## src/rtl/noc_params.sv

```systemverilog
// Network-wide parameters and flit format shared by every router block.
package noc_params;

  localparam int PORT_NUM       = 5;
  localparam int VC_NUM         = 2;
  localparam int BUFFER_SIZE    = 4;
  localparam int VC_SIZE        = (VC_NUM > 1) ? $clog2(VC_NUM) : 1;
  localparam int FLIT_DATA_SIZE = 16;

  typedef enum logic [1:0] {
    HEAD     = 2'd0,
    BODY     = 2'd1,
    TAIL     = 2'd2,
    HEADTAIL = 2'd3
  } flit_label_t;

  typedef struct packed {
    flit_label_t                flit_label;
    logic [VC_SIZE-1:0]         vc_id;
    logic [FLIT_DATA_SIZE-1:0]  data;
  } flit_t;

endpackage

```

## src/rtl/output_port_pkg.sv

```systemverilog
// Local types for the output port: per-VC packet-tracking state.
package output_port_pkg;

  typedef enum logic {
    IDLE   = 1'b0,
    ACTIVE = 1'b1
  } vc_state_t;

endpackage

```

## src/rtl/output_port_vc_tracker.sv

```systemverilog
// Tracks one downstream VC: credit count plus packet-boundary state machine.
// Latency: count/state update on the clock edge after send or credit.
// Backpressure: none here; credit_avail/vc_free are consumed by the allocators.
module output_vc_tracker
  import output_port_pkg::*;
#(
  parameter int BUFFER_SIZE = noc_params::BUFFER_SIZE
) (
  input  logic                    clk,
  input  logic                    rst,
  input  logic                    send,
  input  noc_params::flit_label_t label,
  input  logic                    credit,
  output logic                    credit_avail,
  output logic                    vc_free,
  output logic                    error
);

  localparam int CW = $clog2(BUFFER_SIZE + 1);
  localparam logic [CW-1:0] FULL = CW'(BUFFER_SIZE);

  logic [CW-1:0] count, count_nxt;
  vc_state_t     state, state_nxt;
  logic          cnt_err, fsm_err;

  // A send and a credit in the same cycle cancel, even at either boundary.
  always_comb begin
    count_nxt = count;
    cnt_err   = 1'b0;
    case ({send, credit})
      2'b10: begin
        if (count == '0) cnt_err   = 1'b1;
        else             count_nxt = count - CW'(1);
      end
      2'b01: begin
        if (count == FULL) cnt_err   = 1'b1;
        else               count_nxt = count + CW'(1);
      end
      default: ;
    endcase
  end

  always_comb begin
    state_nxt = state;
    fsm_err   = 1'b0;
    if (send) begin
      case (state)
        IDLE: begin
          case (label)
            noc_params::HEAD:     state_nxt = ACTIVE;
            noc_params::HEADTAIL: state_nxt = IDLE;
            default:              fsm_err   = 1'b1;
          endcase
        end
        ACTIVE: begin
          case (label)
            noc_params::TAIL: state_nxt = IDLE;
            noc_params::BODY: state_nxt = ACTIVE;
            default:          fsm_err   = 1'b1;
          endcase
        end
        default: state_nxt = IDLE;
      endcase
    end
  end

  always_ff @(posedge clk or posedge rst) begin
    if (rst) begin
      count <= FULL;
      state <= IDLE;
    end else begin
      count <= count_nxt;
      state <= state_nxt;
    end
  end

  // Reuse only once the previous packet is closed and fully drained downstream.
  assign credit_avail = (count != '0);
  assign vc_free      = (state == IDLE) && (count == FULL);
  assign error        = cnt_err | fsm_err;

endmodule

```

## src/rtl/output_port.sv

```systemverilog
// Router output port: registers the crossbar flit onto the link and tracks downstream VCs.
// Latency: one cycle flit_i->flit_o; status outputs come from registered state only.
// Backpressure: credit-based; allocators must gate sends on credit_avail_o/vc_free_o.
module output_port #(
  parameter int VC_NUM      = noc_params::VC_NUM,
  parameter int BUFFER_SIZE = noc_params::BUFFER_SIZE
) (
  input  logic              clk,
  input  logic              rst,
  input  noc_params::flit_t flit_i,
  input  logic              valid_i,
  input  logic [VC_NUM-1:0] credit_i,
  output noc_params::flit_t flit_o,
  output logic              valid_o,
  output logic [VC_NUM-1:0] credit_avail_o,
  output logic [VC_NUM-1:0] vc_free_o,
  output logic              error_o
);

  logic [VC_NUM-1:0] send;
  logic [VC_NUM-1:0] vc_err;

  always_ff @(posedge clk or posedge rst) begin
    if (rst) begin
      flit_o  <= '0;
      valid_o <= 1'b0;
      error_o <= 1'b0;
    end else begin
      valid_o <= valid_i;
      if (valid_i) flit_o <= flit_i;
      error_o <= error_o | (|vc_err);
    end
  end

  for (genvar v = 0; v < VC_NUM; v++) begin : gen_vc
    assign send[v] = valid_i && (flit_i.vc_id == noc_params::VC_SIZE'(v));

    output_vc_tracker #(
      .BUFFER_SIZE (BUFFER_SIZE)
    ) u_tracker (
      .clk          (clk),
      .rst          (rst),
      .send         (send[v]),
      .label        (flit_i.flit_label),
      .credit       (credit_i[v]),
      .credit_avail (credit_avail_o[v]),
      .vc_free      (vc_free_o[v]),
      .error        (vc_err[v])
    );
  end

endmodule

```

## config.mk

```make
export PLATFORM = asap7
export DESIGN_NAME = output_port
export DESIGN_NICKNAME = d
export VERILOG_FILES = /design/src/rtl/noc_params.sv /design/src/rtl/output_port_pkg.sv /design/src/rtl/output_port_vc_tracker.sv /design/src/rtl/output_port.sv
export SDC_FILE = /design/constraint.sdc
export NUM_CORES = 1
export LEC_CHECK = 0
export ABC_CLOCK_PERIOD_IN_PS = 200
export BUFFER_PORTS_ARGS = -buffer_cell BUFx2_ASAP7_75t_R
export CAP_MARGIN = 0
export CELL_PAD_IN_SITES_DETAIL_PLACEMENT = 0
export CELL_PAD_IN_SITES_GLOBAL_PLACEMENT = 1
export CORE_ASPECT_RATIO = 0.6
export CORE_MARGIN = 1
export CORE_UTILIZATION = 42
export CORNER = BC
export CTS_BUF_LIST = BUFx4_ASAP7_75t_R BUFx8_ASAP7_75t_R
export DETAILED_ROUTE_END_ITERATION = 10
export PLACE_DENSITY_LB_ADDON = 0.1
export SLEW_MARGIN = 25
export SYNTH_ARGS = -nofsm -noshare
export SYNTH_HDL_FRONTEND = slang
export SYNTH_SLANG_ARGS = --single-unit
```

## constraint.sdc

```tcl
# times in ps, capacitances in fF
create_clock -name clk -period 200 [get_ports clk]
set_input_delay 50 -clock clk [delete_from_list [all_inputs] [get_ports clk]]
set_output_delay 50 -clock clk [all_outputs]
set_load 0.5 [all_outputs]
```

==> parameters.txt, run 1 <==
Parameter                              Value

Synthesis
  Post-synthesis cell type with the largest combined area    DFFASRHQNx1_ASAP7_75t_R
  Synthesized instance count    170
  Netlist Area Pre-Place    22.9 µm²
  Yosys warns    1
  Mean Syn Cell Area    0.135 µm²
  Most frequently used cell type in the post-synthesis netlist    INVx1_ASAP7_75t_R
  Top cells by area in the synthesized netlist    DFFASRHQNx1_ASAP7_75t_R (48%), OA21x2_ASAP7_75t_R (8.5%), NAND2x1_ASAP7_75t_R (8.4%), INVx1_ASAP7_75t_R (6.3%), OR3x1_ASAP7_75t_R (3.4%)
  Number of storage elements in the synthesis netlist    29
  Share of the synthesized area in the top cell type    48.0%
  Primary FF master, synth    DFFASRHQNx1_ASAP7_75t_R
  Number of distinct library cells after synthesis    28
  Fraction of synthesis flops using an asynchronous set or reset pin    100%
  Proportion of synthesized chip area in sequential cells    48.0%
  Top cell types by occurrence after synthesis    INVx1_ASAP7_75t_R (33), DFFASRHQNx1_ASAP7_75t_R (29), NAND2x1_ASAP7_75t_R (22)

CTS
  Number of buffers on the longest clock path    2
  Clock tree sinks    29
  Root buffer cell    BUFx4_ASAP7_75t_R
  Number of buffers inserted by hold repair at cts    0
  Depth of the CTS H-tree    2
  CTS clk-pin slew, worst paths    15 ps
  CTS tree    built
  Number of buffers created by CTS    5
  Clock latency of the later-clocked register in the worst-skew pair    40 ps

Placement
  Worst setup slack before clock tree synthesis    22.1 ps
  IO buf count    48
  HPWL after detailed placement    326 µm
  Placer Congestion    0.525

Floorplanning
  Area of the die    89.0 µm²
  Effective utilization at floorplan    44.6%
  Die Ht    7.72 µm
  Standard cell core area    51.3 µm²
  Die Wd    11.5 µm
  # IOs    49
  Num rows    20

GRT
  Global-route wire length before repair    704 µm
  Number of global-route vias before repair    1691
  Global router's overall resource usage    6.12%
  Largest net degree at the start of global routing    37
  Total congestion overflow after global routing    0

Pwr
  Worst ir drop on vdd    8.95 mV
  Power per cell area    23800 nW/µm²
  Static leakage    0.0144 µW
  Total power of the final layout    694 µW

Critical path
  Type of the setup path with the least slack    flip-flop to output port
  Highest cell delay on the worst timing path    55 ps
  CP required    150 ps
  Startpoint Class    flip-flop
  Endpoint of the worst register-to-register path    gen_vc[0].u_tracker.count[0]
  Critical path buffer and inverter count    2
  Cell breakdown of the critical path    INVx2 > AND4x1 > BUFx2
  Kind of capture point of the worst setup path    output port
  Worst path top cell family by delay    flip-flops
  Arrival time reported for the critical path endpoint    146 ps
  R2R Path Start    gen_vc[0].u_tracker.count[2]
  CP max stage cell    DFFASRHQNx1_ASAP7_75t_R
  Crit path max fanout    5
  Minimum setup slack among reg-to-reg paths    36 ps
  Number of cell instances on the worst register-to-register path    5

Timing
  Count of final hold-check violations    0
  Slew at the pin closest to its max-slew limit    71.0 ps
  Worst relative slew slack    77.8%
  Max Slew Vio Count    0
  RSZ-0062 raised after global routing    false
  Max frequency    5110 MHz
  Worst clock skew on the final layout    2.42 ps
  Least setup slack across all paths after layout    4.27 ps
  Share of the clock period used by the worst path after layout    97.9%
  Total setup violations reported at the end of the flow    0
  Final worst path period need    196 ps
  Setup total negative slack    0 ps

Hold path
  Min-Delay Path Depth    1
  Startpoint of the worst hold path    valid_i
  WHS Endpoint    valid_o
  Hold crit path type    input pin to flip-flop

Run status
  Run status    finished, final reports clean

Routing
  Iteration-0 DRC Markers    35
  Detailed-router iteration count before antenna repair    3
  Vias per std cell    5.98
  Routed via count    1722
  Number of nets with antenna violations after routing    0
  DR WL/cell    1.46 µm
  Remaining routing DRC violations    0
  Wire length reported by the detailed router    421 µm

Final layout
  Diode insertion count for antenna repair    0
  Proportion of layout cells with a drive suffix above 1    38.3%
  Area added between synthesis and finish    27.5%
  Nets@finish    271

Job
  Reported max-cap violation count    0
routing by layer:
metal	track usage (%)	vias to the layer above	routed length (µm)
M1	-	662	-
M4	3.20	34	41
M6	0	0	0
M3	10.7	107	176
M2	13.8	919	178
M5	2.69	0	25
M7	0	-	0
kinds of logic after synthesis:
logic type | count (synthesis) | share of synthesized area (%)
AOI/OAI and AO/OA | 39 | 17.8
xor gates and xnor gates | 4 | 2.93
buffers and inverters | 45 | 10.7
DFF | 29 | 48.0
other | 1 | 0.191
and+or+nand+nor | 52 | 20.4
cell usage in the layout (no fill, tap or decap):
cell	n
OR5x1_ASAP7_75t_R	2
TIEHIx1_ASAP7_75t_R	29
DFFASRHQNx1_ASAP7_75t_R	29
INVx3_ASAP7_75t_R	2
INVx2_ASAP7_75t_R	2
AND3x1_ASAP7_75t_R	6
AND2x2_ASAP7_75t_R	5
OR2x2_ASAP7_75t_R	1
BUFx6f_ASAP7_75t_R	1
XOR2x2_ASAP7_75t_R	1
OA211x2_ASAP7_75t_R	5
AO32x1_ASAP7_75t_R	1
OA21x2_ASAP7_75t_R	19
AOI21x1_ASAP7_75t_R	3
AO21x1_ASAP7_75t_R	8
INVx1_ASAP7_75t_R	32
XNOR2x1_ASAP7_75t_R	2
OAI21x1_ASAP7_75t_R	2
BUFx2_ASAP7_75t_R	48
BUFx3_ASAP7_75t_R	3
AND4x1_ASAP7_75t_R	3
BUFx4_ASAP7_75t_R	6
NAND2x1_ASAP7_75t_R	22
OR4x1_ASAP7_75t_R	1
OR3x1_ASAP7_75t_R	9
AO221x1_ASAP7_75t_R	1
NOR2x1_ASAP7_75t_R	3
BUFx8_ASAP7_75t_R	1
XNOR2x2_ASAP7_75t_R	1
power breakdown:
group          internal [µW]  total (µW)  switching (µW)
combinational            127         231             105
sequential               240         291            50.7
clock                   96.2         172            76.0
total                    463         694             231
worst max path at each step:
stage | to | start | cells after the start
floorplan | gen_vc[0].u_tracker.count[0] | gen_vc[0].u_tracker.count[2] | 5
global placement | gen_vc[0].u_tracker.count[0] | valid_i | 6
detailed placement | gen_vc[0].u_tracker.count[0] | valid_i | 6
CTS | vc_free_o[0] | gen_vc[0].u_tracker.count[2] | 3
global route | vc_free_o[0] | gen_vc[0].u_tracker.count[2] | 3
finish | vc_free_o[0] | gen_vc[0].u_tracker.count[2] | 3
through the flow:
stage	utilization (%)	cell area, µm²	instances	hold WS [ps]
4_1_cts	56.7	29.1	287	21.0
3_5_place_dp	54.8	28.1	278	43.5
6_report	56.9	29.2	288	21.9
5_1_grt	56.9	29.2	288	20.7
3_3_place_gp	54.8	28.1	278	43.2
2_1_floorplan	-	24.1	198	39.7
flip-flops by register name, summed over array words and instances (netlist names):
name	count
flit_o	19
valid_o	1
gen_vc.u_tracker.state	2
error_o	1
gen_vc.u_tracker.count	6
final cells by class:
class	instances	area (µm²)
clock buffer	7	0.787
clock inverter	1	0.0729
fill	298	22.1
inverter	35	1.59
multi-input combinational	95	9.40
sequential	29	11.0
tap	40	1.17
tie	29	1.27
timing repair buffer	52	3.91
repair_timing:
item,in CTS,in global routing
resized for setup,0,1
hold endpoints to repair,0,0
setup buffers,1,1
setup endpoints to repair,2,2
worst reg2reg max path, stage delays in order (launching register included):
cell and delay (ps):
DFFASRHQNx1_ASAP7_75t_R 55, INVx2_ASAP7_75t_R 13, OA211x2_ASAP7_75t_R 29, OA211x2_ASAP7_75t_R 25, AOI21x1_ASAP7_75t_R 13, XNOR2x1_ASAP7_75t_R 16
Note: power is estimated with default switching activity, not from simulation.
==> inputs of run 2 (changes only) <==
- PLACE_DENSITY: not set -> 0.79
- PLACE_DENSITY_LB_ADDON: 0.1 -> not set
==> parameters.txt, run 2 (synthesis gave the netlist of run 1 again) <==
Parameter                              Value

Timing
  RSZ-0062 raised after global routing    false
  Worst clock skew on the final layout    1.84 ps
  Worst relative slew slack    71.5%
  Slew at the pin closest to its max-slew limit    91.3 ps
  Least setup slack across all paths after layout    9.43 ps
  Total setup violations reported at the end of the flow    0
  Share of the clock period used by the worst path after layout    95.3%
  Max Slew Vio Count    0
  Count of final hold-check violations    0
  Final worst path period need    191 ps
  Setup total negative slack    0 ps
  Max frequency    5250 MHz

Placement
  Dpl cells    280
  Worst setup slack before clock tree synthesis    16.5 ps
  Placer Congestion    0.504
  IO buf count    48
  HPWL after detailed placement    327 µm

Floorplanning
  Area of the die    89.0 µm²
  Effective utilization at floorplan    44.6%
  # IOs    49
  Num rows    20
  Die Wd    11.5 µm
  Die Ht    7.72 µm
  Standard cell core area    51.3 µm²

CTS
  Number of buffers on the longest clock path    2
  Depth of the CTS H-tree    2
  Number of buffers created by CTS    5
  CTS clk-pin slew, worst paths    14 ps
  Clock tree sinks    29
  Number of buffers inserted by hold repair at cts    0
  Root buffer cell    BUFx4_ASAP7_75t_R
  CTS tree    built
  Clock latency of the later-clocked register in the worst-skew pair    40 ps

Routing
  DR WL/cell    1.45 µm
  Vias per std cell    5.83
  Wire length reported by the detailed router    419 µm
  Remaining routing DRC violations    0
  Detailed-router iteration count before antenna repair    4
  Iteration-0 DRC Markers    56
  Number of nets with antenna violations after routing    0
  Routed via count    1685

Run status
  Run status    finished, final reports clean

Hold path
  Hold crit path type    input pin to flip-flop
  Min-Delay Path Depth    1
  WHS Endpoint    valid_o
  Startpoint of the worst hold path    valid_i

Final layout
  Proportion of layout cells with a drive suffix above 1    38.2%
  Flip-flop count of the largest register after layout    19
  Final Instance Count excl. Fillers    289
  Diode insertion count for antenna repair    0
  Biggest regs    flit_o x19, gen_vc.u_tracker.count x6, gen_vc.u_tracker.state x2
  Area occupied by multi-input gates    9.40 µm²
  Area added between synthesis and finish    27.9%
  Fillers    305
  Most frequent standard cell in the layout excluding fill and tap cells    BUFx2_ASAP7_75t_R
  Most flops, register    flit_o
  Nets@finish    273
  Most used cells in the layout excluding fill and tap cells    BUFx2_ASAP7_75t_R (48), INVx1_ASAP7_75t_R (33), DFFASRHQNx1_ASAP7_75t_R (29), TIEHIx1_ASAP7_75t_R (29), NAND2x1_ASAP7_75t_R (22)
  Total area of sequential cells    11.0 µm²

Critical path
  Minimum setup slack among reg-to-reg paths    41 ps
  R2R Path Start    gen_vc[1].u_tracker.count[0]
  Number of cell instances on the worst register-to-register path    5
  CP required    150 ps
  Type of the setup path with the least slack    flip-flop to output port
  Arrival time reported for the critical path endpoint    141 ps
  Crit path max fanout    7
  Startpoint Class    flip-flop
  Endpoint of the worst register-to-register path    gen_vc[1].u_tracker.count[2]
  Kind of capture point of the worst setup path    output port

Pwr
  Power per cell area    23600 nW/µm²
  Worst ir drop on vdd    8.45 mV
  Static leakage    0.0145 µW

GRT
  Total congestion overflow after global routing    0
  Global router's overall resource usage    6.08%
  Number of global-route vias before repair    1533
  Largest net degree at the start of global routing    38
  Global-route wire length before repair    690 µm

Job
  Reported max-cap violation count    0
run 2: where the power goes:
group	total (µW)	switching (µW)	internal [µW]	leakage, µW
sequential	288	47.6	240	0.00351
combinational	239	108	131	0.0104
clock	164	70.1	93.7	0.000609
run 2: worst max-delay path by stage:
stage                                         to  depth (start not counted)                          from  slack, ps
floorplan           gen_vc[0].u_tracker.count[0]                          5  gen_vc[0].u_tracker.count[2]         42
global placement    gen_vc[0].u_tracker.count[0]                          6                       valid_i         19
detailed placement  gen_vc[0].u_tracker.count[0]                          6                       valid_i         17
CTS                                 vc_free_o[1]                          3  gen_vc[1].u_tracker.count[2]          1
global route                   credit_avail_o[1]                          3  gen_vc[1].u_tracker.count[1]          4
finish                         credit_avail_o[1]                          3  gen_vc[1].u_tracker.count[1]          9
run 2: layout make-up:
type / instances / area share, %
clock buffer: 7 / 2.69
inverter: 35 / 5.38
multi-input combinational: 95 / 32.1
sequential: 29 / 37.5
tap: 40 / 3.98
tie: 29 / 4.33
timing repair buffer: 54 / 13.9
run 2: metal layers:
layer	share of wire, %	GRT usage (%)	wire (µm)	up-vias
M7	0	0	0	-
M6	0	0	0	0
M5	6.2	2.88	26	0
M4	13	3.52	53	37
M3	37	8.21	153	113
M2	44	16.0	186	869
M1	-	-	-	666
run 2: repair_timing:
item | CTS | global route
setup buffers | 1 | 1
setup endpoints to repair | 1 | 1
gates resized for setup | 0 | 0
endpoints found under the hold margin | 0 | 0
run 2: worst max-delay path, cell delays in order (launching register included):
cell,delay [ps]
DFFASRHQNx1_ASAP7_75t_R,59
AND3x1_ASAP7_75t_R,23
INVx1_ASAP7_75t_R,6
BUFx2_ASAP7_75t_R,12
run 2: through the flow:
step / area, µm² / hold WS [ps] / utilization, % / total power, µW
floorplan: 24.1 / 39.7 / - / 472
finish: 29.3 / 21.2 / 57.0 / 690
CTS: 29.2 / 20.7 / 56.9 / 689
global route: 29.3 / 20.1 / 57.0 / 716
global placement: 28.3 / 42.4 / 55.2 / 522
detailed placement: 28.3 / 42.0 / 55.2 / 521
